<file path="src/rtl/button_press_counter.sv">
`timescale 1ns/1ps
// button_press_counter
//   Counts debounced presses of an active-low mechanical push button and
//   shows the running count on the board LEDs.
//   Chain: 2-flop synchronizer -> debounce FSM -> wrapping press counter.
//
// Ports
//   clk          12 MHz board oscillator, the only clock
//   rst_btn      asynchronous active-low reset (reset button)
//   cnt_btn      raw asynchronous push button, active-low (0 = pressed)
//   led          current press count, registered, wraps to 0
//   press_pulse  one-cycle strobe, high on the first cycle led shows a new count
//
// Optional feature macro: AUTO_REPEAT_EN
//   When defined, holding the button auto-repeats the count after
//   REPEAT_DELAY_CYCLES, then every REPEAT_RATE_CYCLES. When undefined, a
//   held button counts exactly once.
//
// Debounce FSM
//   state        | meaning
//   IDLE         | button released and stable
//   PRESS_WAIT   | low seen, waiting for DEBOUNCE_CYCLES stable low samples
//   PRESSED      | press accepted and counted, button held
//   RELEASE_WAIT | high seen, waiting for DEBOUNCE_CYCLES stable high samples
module button_press_counter #(
  parameter int unsigned DEBOUNCE_CYCLES     = 120000,
  parameter int unsigned CNT_WIDTH           = 4,
  parameter int unsigned REPEAT_DELAY_CYCLES = 6000000,
  parameter int unsigned REPEAT_RATE_CYCLES  = 1200000
) (
  input  logic                 clk,
  input  logic                 rst_btn,
  input  logic                 cnt_btn,
  output logic [CNT_WIDTH-1:0] led,
  output logic                 press_pulse
);

  if (DEBOUNCE_CYCLES < 2 || DEBOUNCE_CYCLES > 32'h000F_FFFF) begin : g_bad_debounce
    $error("DEBOUNCE_CYCLES must be in 2..2^20-1");
  end
  if (REPEAT_DELAY_CYCLES < 2 || REPEAT_DELAY_CYCLES > 32'h007F_FFFF ||
      REPEAT_RATE_CYCLES < 2 || REPEAT_RATE_CYCLES > 32'h007F_FFFF) begin : g_bad_repeat
    $error("REPEAT_*_CYCLES must be in 2..2^23-1");
  end

  // The edge that moves into a WAIT state has already consumed the first
  // stable sample, so the wait completes when the timer reaches D-2. This
  // makes the first-low-sample to led-update latency exactly D edges.
  localparam logic [19:0] DB_LAST   = 20'(DEBOUNCE_CYCLES - 2);
  localparam logic [19:0] TIMER_MAX = '1;

  typedef enum logic [1:0] {
    IDLE         = 2'd0,
    PRESS_WAIT   = 2'd1,
    PRESSED      = 2'd2,
    RELEASE_WAIT = 2'd3
  } state_e;

  state_e                 state_q, state_d;
  logic [19:0]            timer_q, timer_d;
  logic [CNT_WIDTH-1:0]   led_q, led_d;
  logic                   pulse_q, pulse_d;
  logic                   sync1_q, btn_s_q;
  logic                   count_en;

`ifdef AUTO_REPEAT_EN
  localparam logic [22:0] RPT_DELAY_LAST = 23'(REPEAT_DELAY_CYCLES - 1);
  localparam logic [22:0] RPT_RATE_LAST  = 23'(REPEAT_RATE_CYCLES - 1);

  logic [22:0] rpt_q, rpt_d;
  logic        rpt_fast_q, rpt_fast_d;   // first repeat already issued
`endif

  // Synchronizer resets to "released" so a held button is seen as a fresh press.
  always_ff @(posedge clk or negedge rst_btn) begin
    if (!rst_btn) begin
      sync1_q <= 1'b1;
      btn_s_q <= 1'b1;
    end else begin
      sync1_q <= cnt_btn;
      btn_s_q <= sync1_q;
    end
  end

  always_ff @(posedge clk or negedge rst_btn) begin
    if (!rst_btn) begin
      state_q <= IDLE;
      timer_q <= '0;
      led_q   <= '0;
      pulse_q <= 1'b0;
    end else begin
      state_q <= state_d;
      timer_q <= timer_d;
      led_q   <= led_d;
      pulse_q <= pulse_d;
    end
  end

`ifdef AUTO_REPEAT_EN
  always_ff @(posedge clk or negedge rst_btn) begin
    if (!rst_btn) begin
      rpt_q      <= '0;
      rpt_fast_q <= 1'b0;
    end else begin
      rpt_q      <= rpt_d;
      rpt_fast_q <= rpt_fast_d;
    end
  end
`endif

  always_comb begin
    state_d  = state_q;
    timer_d  = (timer_q == TIMER_MAX) ? timer_q : timer_q + 20'd1;
    count_en = 1'b0;
`ifdef AUTO_REPEAT_EN
    rpt_d      = rpt_q;
    rpt_fast_d = rpt_fast_q;
`endif

    unique case (state_q)
      IDLE: begin
        timer_d = '0;
        if (!btn_s_q) state_d = PRESS_WAIT;
      end
      PRESS_WAIT: begin
        if (btn_s_q) begin
          state_d = IDLE;
          timer_d = '0;
        end else if (timer_q == DB_LAST) begin
          state_d  = PRESSED;
          timer_d  = '0;
          count_en = 1'b1;
        end
      end
      PRESSED: begin
        timer_d = '0;
        if (btn_s_q) begin
          state_d = RELEASE_WAIT;
        end
`ifdef AUTO_REPEAT_EN
        else if (rpt_q == (rpt_fast_q ? RPT_RATE_LAST : RPT_DELAY_LAST)) begin
          count_en   = 1'b1;
          rpt_d      = '0;
          rpt_fast_d = 1'b1;
        end else begin
          rpt_d = rpt_q + 23'd1;
        end
`endif
      end
      RELEASE_WAIT: begin
        if (!btn_s_q) begin
          state_d = PRESSED;
          timer_d = '0;
        end else if (timer_q == DB_LAST) begin
          state_d = IDLE;
          timer_d = '0;
        end
      end
      default: begin
        state_d = IDLE;
        timer_d = '0;
      end
    endcase

`ifdef AUTO_REPEAT_EN
    // Any cycle not spent continuously in PRESSED restarts the initial delay.
    if (state_q != PRESSED || state_d != PRESSED) begin
      rpt_d      = '0;
      rpt_fast_d = 1'b0;
    end
`endif

    led_d   = count_en ? led_q + 1'b1 : led_q;
    pulse_d = count_en;
  end

  assign led         = led_q;
  assign press_pulse = pulse_q;

endmodule

</file>
<file path="config.mk">
export PLATFORM = ihp-sg13g2
export DESIGN_NAME = button_press_counter
export DESIGN_NICKNAME = d
export VERILOG_FILES = /design/src/rtl/button_press_counter.sv
export SDC_FILE = /design/constraint.sdc
export NUM_CORES = 1
export LEC_CHECK = 0
export BUFFER_PORTS_ARGS = -buffer_cell sg13g2_buf_1
export CORE_MARGIN = 24
export CORE_UTILIZATION = 55
export CTS_BUF_LIST = sg13g2_buf_2
export DETAILED_ROUTE_END_ITERATION = 7
export PLACE_DENSITY_LB_ADDON = 0.15
export SLEW_MARGIN = 20
export SYNTH_ARGS = -nofsm -noshare
export SYNTH_HDL_FRONTEND = slang
export SYNTH_SLANG_ARGS = --single-unit
</file>
<file path="constraint.sdc">
create_clock -name clk -period 1.36 [get_ports clk]
set_input_delay 0.136 -clock clk [delete_from_list [all_inputs] [get_ports clk]]
set_output_delay 0.136 -clock clk [all_outputs]
set_load 0.01 [all_outputs]
</file>
==> flow_summary.toml, run 1 <==
[sta]
min_period_ns = 1.29
timing.final.hold_violations = 0
skew_ns = 0.00592
setup_viol = 0
relSlewSlack_pct = 89.5
fin_crit_sh_pct = 94.7
drv_fanout = 0
tightest_slew_ns = 0.262
fmax_mhz = 777
drv_slew = 0

[synthesis]
ys_warn_count = 1
syn-num-nets = 142
synth.avg_cell_area_um2 = 19.2
syn_area_um2 = 2670
synth-seq-cells = 29
ys_types = 28
synth.yosys.seq_area_share_pct = 53.3
synth_cells = 139

[pwr]
total_power_mw = 1.52
p_leak_nw = 109
peakVddDrop_v = 0.00312
power_density_nw_per_um2 = 527

[critical_path]
critPathMaxFanout = 8
cp-start-kind = "flop"
required_ns = 1.47
worstRegToRegCells = 7
crit_path_end_kind = "flop"
r2r-end = "timer_q[4]$_DFF_PN0_"
critical_path_class = "flop to flop"
r2r_slack_ns = 0.07
r2r_start = "timer_q[5]$_DFF_PN0_"
crit_arrival_ns = 1.40

[global_route]
first_global_vias = 1220
grt_overflow_total = 0
grt_max_degree = 9
track_usage_pct = 4.61
grt_pass1_wl_mm = 7.12
antenna_found_initial = 0

[routing]
drt_iter0_drc = 74
viasPerCell = 6.62
dr_wl_metal4_um = 136
drtAntennaViolNets = 0
wl_per_cell_um = 23.5
wl_metal3_mm = 1.83
wl_metal2_mm = 2.08
dr.pass1.iters = 4
vias = 1139
wl_mm = 4.04
drc = 0

[die]
dieWidth_um = 118
io_pins = 8
dieHeight_um = 118
num_rows = 17
coreArea_um2 = 4470
dieArea_um2 = 13800
start_util_pct = 59.6
n_tap_cell = 0

[layout]
layout.nets = 174
drive_gt1_share_pct = 14.5
antenna_cells = 0
stdcell_area_um2 = 2890
final_cells = 172
area_growth_pct = 8.30
utilization_pct = 64.5
final_cell_mix = "29 x dfrbpq_1, 23 x buf_1, 11 x buf_2"
final_common_cell = "dfrbpq_1"

[flow_run]
maxCapViolations = 0

[hold_path]
hp-class = "input pin to async pin"

[place]
portBuffers = 7
dp_hpwl_mm = 2.90
place_area_um2 = 2760
placedCellCount = 158
gp_congestion = 0.496

[cts]
clkTransAtPathRegs_ns = 0.05
ctsRootBufferMaster = "buf_2"
cts_max_level = 3
post_cts_resized = 0
cts_tree = "done"
cts_buffers = 9
clk_latency_ns = 0.24
clockBufferDepth = 2
cts_sinks = 29

[status]
status = "finished, final reports clean"
## per-layer routing
layer   global-route usage (%)  vias up  part of all wire [%]
Metal5                       0        -                     0
Metal4                  0.0673        0                   3.4
Metal1                       -      588                     -
Metal3                    7.15       29                    45
Metal2                    11.8      522                    51
## sequential cells by signal (all words and copies together) (netlist names)
| name | count |
|---|---|
| state_q | 2 |
| timer_q | 20 |
| sync1_q | 1 |
| btn_s_q | 1 |
| led | 4 |
| press_pulse | 1 |
## area by class of cell
| cell class | instances | area, µm² |
|---|---|---|
| Fill cell | 235 | 1590 |
| Sequential cell | 29 | 1420 |
| Multi-Input combinational cell | 98 | 1130 |
| Timing Repair Buffer | 26 | 201 |
| Clock buffer | 9 | 81.6 |
| Inverter | 7 | 38.1 |
| Clock inverter | 3 | 16.3 |
## worst max-delay path: stages (launching register included)
cell and delay (ns):
dfrbpq_1 0.22, nand4_1 0.15, buf_2 0.12, nor3_2 0.14, nand4_1 0.14, buf_1 0.16, buf_2 0.17, a21oi_2 0.07
## how the worst max path moves through the flow
stage,start,to,slack (ns),depth (start not counted)
2_1_floorplan,timer_q[0]$_DFF_PN0_,timer_q[11]$_DFF_PN0_,0.25,7
3_3_place_gp,timer_q[3]$_DFF_PN0_,timer_q[13]$_DFF_PN0_,0.12,6
3_5_place_dp,timer_q[3]$_DFF_PN0_,timer_q[2]$_DFF_PN0_,0.09,6
4_1_cts,timer_q[3]$_DFF_PN0_,timer_q[7]$_DFF_PN0_,0.06,6
5_1_grt,timer_q[4]$_DFF_PN0_,timer_q[5]$_DFF_PN0_,-0.04,7
6_report,timer_q[5]$_DFF_PN0_,timer_q[4]$_DFF_PN0_,0.07,7
## power breakdown
part | total (mW) | internal [mW] | switching, mW
sequential | 1.16 | 1.15 | 0.00328
combinational | 0.0338 | 0.00962 | 0.0242
clock | 0.332 | 0.136 | 0.196
total | 1.52 | 1.30 | 0.223
## synthesized netlist by cell type
cell      number  area (µm²)
nand4_1        8        87.1
or3_1          1        12.7
buf_2          1        9.07
and4_1         5        72.6
nand2b_1       1        9.07
nand3_1        7        63.5
nor2b_1        3        27.2
and3_1         1        12.7
nor3_2         1        16.3
a21oi_2       10         145
nor2_1         1        7.26
nor4_2         2        43.5
buf_8          2        47.2
and3_2         1        12.7
mux2_1         1        18.1
nor3_1         6        54.4
buf_1          1        7.26
and2_1         3        27.2
a21oi_1       10        90.7
dfrbpq_1      29        1420
nor4_1         7        76.2
o21ai_1        3        27.2
inv_1          7        38.1
nand2_1        9        65.3
xor2_1         7         102
buf_4          1        14.5
a21o_1         1        12.7
xnor2_1       10         145
## cell families after synthesis
logic type	after synthesis	synth area share, %
compound gates	24	10.3
xor+xnor	17	9.26
flops	29	53.3
simple gates	56	22.1
mux	1	0.681
buf+inv	12	4.36
## through the flow
| step | worst slack, ns | TNS (ns) | hold WS, ns |
|---|---|---|---|
| after detailed placement | 0.0903 | 0 | 0.196 |
| final | 0.0726 | 0 | 0.212 |
| after global routing | -0.0378 | -0.260 | 0.212 |
| after floorplan | 0.249 | 0 | 0.184 |
| after CTS | 0.0609 | 0 | 0.211 |
| after global placement | 0.120 | 0 | 0.187 |
## repair_timing
item,in CTS,in global routing
hold buffers,1,0
endpoints found under the setup margin,0,12
setup buffers,0,1
endpoints found under the hold margin,1,0
(Power assumes the default switching activity.)
==> inputs of run 2 (changes only) <==
Settings changed: CTS_CLUSTER_DIAMETER from default to 40, GPL_TIMING_DRIVEN from default to 0.
==> flow_summary.toml, run 2 (synthesis gave the netlist of run 1 again) <==
[status]
status = "finished, final reports clean"

[global_route]
grt_pass1_wl_mm = 6.86
first_global_vias = 1173
track_usage_pct = 4.53
grt_max_degree = 9
grt_overflow_total = 0
antenna_found_initial = 0

[routing]
viasPerCell = 6.54
wl_per_cell_um = 24.2
drtAntennaViolNets = 0
vias = 1131
dr.pass1.iters = 4
drc = 0
wl_mm = 4.18
drt_iter0_drc = 79

[sta]
final.setup.tns_ns = 0
setup_viol = 0
skew_ns = 0.00987
relSlewSlack_pct = 88.9
fmax_mhz = 794
drv_fanout = 0
fin_crit_sh_pct = 92.7
drv_slew = 0
timing.final.hold_violations = 0
min_period_ns = 1.26
tightest_slew_ns = 0.277

[cts]
cts_max_level = 3
clkTransAtPathRegs_ns = 0.05
clk_latency_ns = 0.24
clockBufferDepth = 2
ctsRootBufferMaster = "buf_2"
cts_tree = "done"
cts_sinks = 29
cts_buffers = 9

[critical_path]
cp-start-kind = "flop"
critical_path_class = "flop to flop"
required_ns = 1.46
critPathMaxFanout = 8
cp_num_buf_inv = 5
cpLargestDelayFamily = "buffers and inverters"
crit_path_end_kind = "flop"
critical_path.max_stage_delay_ns = 0.23
path_cells = "nand4_1, buf_1, buf_2, nor3_2, nand4_1, buf_4, buf_8, buf_4, a21oi_1"
cp_slowest_cell = "dfrbpq_2"
crit_arrival_ns = 1.36

[die]
dieWidth_um = 118
num_rows = 17
dieHeight_um = 118
start_util_pct = 59.6
io_pins = 8
coreArea_um2 = 4470
n_tap_cell = 0
dieArea_um2 = 13800

[layout]
regMostFlops = "timer_q"
fillers = 217
largest_reg_flops = 20
multi_input_comb_area_um2 = 1130
seqCellArea_um2 = 1430
utilization_pct = 66.2
drive_gt1_share_pct = 22.0
final_common_cell = "dfrbpq_1"
antenna_cells = 0
final_cell_mix = "23 x dfrbpq_1, 17 x buf_1, 13 x buf_2"
area_growth_pct = 11.2
layout.nets = 175

[place]
dp_hpwl_mm = 2.93
gp_congestion = 0.494
portBuffers = 7

[flow_run]
maxCapViolations = 0

[pwr]
p_leak_nw = 108
power_density_nw_per_um2 = 517
peakVddDrop_v = 0.00627

[hold_path]
hp-class = "flop to flop"
## run 2: changes by cell type in the layout (fill, tap and decap cells not counted), sizes merged
cell / before / now
buf: 34 / 35
## run 2: worst paths after layout
kind	end	cells past startpoint	slack [ns]	start
min in group asynchronous	press_pulse$_DFF_PN0_	2	0.21	rst_btn
max in group asynchronous	led[2]$_DFFE_PN0P_	4	0.58	rst_btn
setup / recovery	timer_q[6]$_DFF_PN0_	9	0.1	timer_q[0]$_DFF_PN0_
hold reg to reg	btn_s_q$_DFF_PN1_	0	0.20	sync1_q$_DFF_PN1_
setup reg to reg	timer_q[6]$_DFF_PN0_	9	0.1	timer_q[0]$_DFF_PN0_
hold / removal	btn_s_q$_DFF_PN1_	0	0.20	sync1_q$_DFF_PN1_
## run 2: final cells by class
type,count,share of cell area (%)
Clock buffer,9,2.76
Multi-Input combinational cell,98,38.1
Buffer,5,2.63
Inverter,7,1.29
Timing Repair Buffer,22,6.37
Sequential cell,29,48.3
Clock inverter,3,0.551
## run 2: layer usage
metal,track usage (%),vias up,share of wire (%),wire length (µm)
Metal5,0,-,0,0
Metal1,-,588,-,-
Metal2,11.5,527,52,2180
Metal4,0,0,1.4,59
Metal3,7.12,16,46,1940
## run 2: worst reg2reg max path: stages, from the launching register on
cell      delay [ns]
dfrbpq_2        0.23
nand4_1         0.10
buf_1           0.10
buf_2           0.12
nor3_2          0.10
nand4_1         0.12
buf_4           0.11
buf_8           0.07
buf_4           0.10
a21oi_1         0.07
## run 2: where the power goes
group	internal, mW	switching [mW]	total (mW)
Clock	0.136	0.203	0.339
Combinational	0.0122	0.0235	0.0357
Sequential	1.15	0.00468	1.16
Total	1.30	0.231	1.53
## run 2: per-stage QoR
step / cell area (µm²) / power [mW] / hold WS, ns / std cells / setup WS (ns)
floorplan: 2670 / 1.19 / 0.184 / 139 / 0.249
global route: 2960 / 1.59 / 0.188 / 173 / -0.00643
CTS: 2940 / 1.54 / 0.199 / 172 / 0.00712
finish: 2960 / 1.53 / 0.204 / 173 / 0.0998
global placement: 2720 / 1.20 / 0.185 / 146 / 0.0412
detailed placement: 2780 / 1.21 / 0.189 / 155 / -0.215
## run 2: timing repair
| item | 4_1_cts | 5_1_grt |
|---|---|---|
| endpoints found under the hold margin | 1 | 0 |
| pin swaps | 3 | 1 |
| hold buffers | 1 | 0 |
| endpoints found under the setup margin | 12 | 14 |
| gates resized for setup | 6 | 7 |
| setup buffers | 4 | 1 |
==> inputs of run 3 (changes only) <==
Clock period 1.36 ns to 1.6 ns, I/O delays scaled along.
==> flow_summary.toml, run 3 (synthesis gave the netlist of run 1 again) <==
[die]
n_tap_cell = 0
start_util_pct = 59.6
coreArea_um2 = 4470
dieWidth_um = 118
io_pins = 8
num_rows = 17
dieHeight_um = 118
dieArea_um2 = 13800

[layout]
antenna_cells = 0
final_common_cell = "dfrbpq_1"
drive_gt1_share_pct = 17.3
largest_reg_flops = 20
fillers = 214
area_growth_pct = 10.2
regMostFlops = "timer_q"
utilization_pct = 65.7
final_cell_mix = "29 x dfrbpq_1, 19 x buf_1, 13 x buf_2"
layout.nets = 175

[sta]
fin_crit_sh_pct = 93.3
drv_fanout = 0
setup_viol = 0
skew_ns = 0.00846
whs_ns = 0.206
drv_slew = 0
fmax_mhz = 670
timing.final.hold_violations = 0
final.setup.tns_ns = 0
relSlewSlack_pct = 87.0
min_period_ns = 1.49
tightest_slew_ns = 0.327
setup_slack_ns = 0.108

[critical_path]
cp_num_buf_inv = 3
required_ns = 1.70
cp_slowest_cell = "nand4_1"
crit_path_end_kind = "flop"
critical_path.max_stage_delay_ns = 0.33
critical_path_class = "flop to flop"
cpLargestDelayFamily = "simple AND/OR/NAND/NOR gates"
path_cells = "nor4_2, nand4_1, o21ai_1, buf_2, buf_8, buf_1, a21oi_2"
r2r_slack_ns = 0.11
crit_arrival_ns = 1.60
critPathMaxFanout = 8
cp-start-kind = "flop"

[pwr]
power_density_nw_per_um2 = 443
p_leak_nw = 110
total_power_mw = 1.30
peakVddDrop_v = 0.00305

[place]
gp_congestion = 0.494
dp_hpwl_mm = 2.93
dp_worst_setup_slack_ns = 0.0251
portBuffers = 7

[cts]
clk_latency_ns = 0.23
ctsRootBufferMaster = "buf_2"
clockBufferDepth = 2
cts_buffers = 9
cts_sinks = 29
cts_tree = "done"
clkTransAtPathRegs_ns = 0.05
cts_max_level = 3

[global_route]
grt_overflow_total = 0
antenna_found_initial = 0
track_usage_pct = 4.49
grt_max_degree = 9
grt_pass1_wl_mm = 6.80
first_global_vias = 1152

[routing]
drtAntennaViolNets = 0
dr.pass1.iters = 4
drc = 0
drt_iter0_drc = 69
wl_per_cell_um = 24.7
vias = 1134
wl_mm = 4.28
viasPerCell = 6.55

[status]
status = "finished, final reports clean"

[flow_run]
maxCapViolations = 0

[hold_path]
hp-class = "flop to flop"
## run 3: area by class of cell
type / instances / area (µm²) / share of cell area [%]
Clock inverter: 3 / 16.3 / 0.556
Sequential cell: 29 / 1420 / 48.4
Inverter: 7 / 38.1 / 1.30
Buffer: 5 / 78.0 / 2.66
Clock buffer: 9 / 81.6 / 2.78
Multi-Input combinational cell: 98 / 1130 / 38.4
Timing Repair Buffer: 22 / 174 / 5.93
## run 3: worst register-to-register path, stage delays in order, from the launching register on
cell,delay [ns]
dfrbpq_1,0.24
nor4_2,0.15
nand4_1,0.33
o21ai_1,0.16
buf_2,0.13
buf_8,0.08
buf_1,0.22
a21oi_2,0.06
## run 3: power breakdown
group / switching (mW) / total, mW / internal [mW]
sequential: 0.00400 / 0.982 / 0.978
combinational: 0.0202 / 0.0312 / 0.0110
clock: 0.173 / 0.288 / 0.116
total: 0.197 / 1.30 / 1.11
## run 3: final timing paths
kind / start / end / cells after the start
max: timer_q[18]$_DFF_PN0_ / timer_q[4]$_DFF_PN0_ / 7
min: sync1_q$_DFF_PN1_ / btn_s_q$_DFF_PN1_ / 0
max reg2reg: timer_q[18]$_DFF_PN0_ / timer_q[4]$_DFF_PN0_ / 7
min reg2reg: sync1_q$_DFF_PN1_ / btn_s_q$_DFF_PN1_ / 0
max in group asynchronous: rst_btn / led[2]$_DFFE_PN0P_ / 4
min in group asynchronous: rst_btn / press_pulse$_DFF_PN0_ / 2
## run 3: layer usage
| metal | part of all wire [%] | up-vias | global-route usage [%] | wire length [µm] |
|---|---|---|---|---|
| Metal5 | 0 | - | 0 | 0 |
| Metal4 | 2.8 | 0 | 0 | 120 |
| Metal3 | 45 | 24 | 7.07 | 1940 |
| Metal2 | 52 | 522 | 11.4 | 2220 |
| Metal1 | - | 588 | - | - |
## run 3: per-stage QoR
step	instance area [µm²]	cells
6_report	2940	173
5_1_grt	2940	173
4_1_cts	2880	167
3_5_place_dp	2780	155
3_3_place_gp	2720	146
2_1_floorplan	2670	139
## run 3: timing repair
| action | CTS | global route |
|---|---|---|
| hold buffers | 0 | 1 |
| hold endpoints to repair | 0 | 1 |
| pin swaps | 1 | 2 |
| setup endpoints to repair | 6 | 12 |
| gates resized for setup | 0 | 2 |
| setup buffers | 0 | 5 |
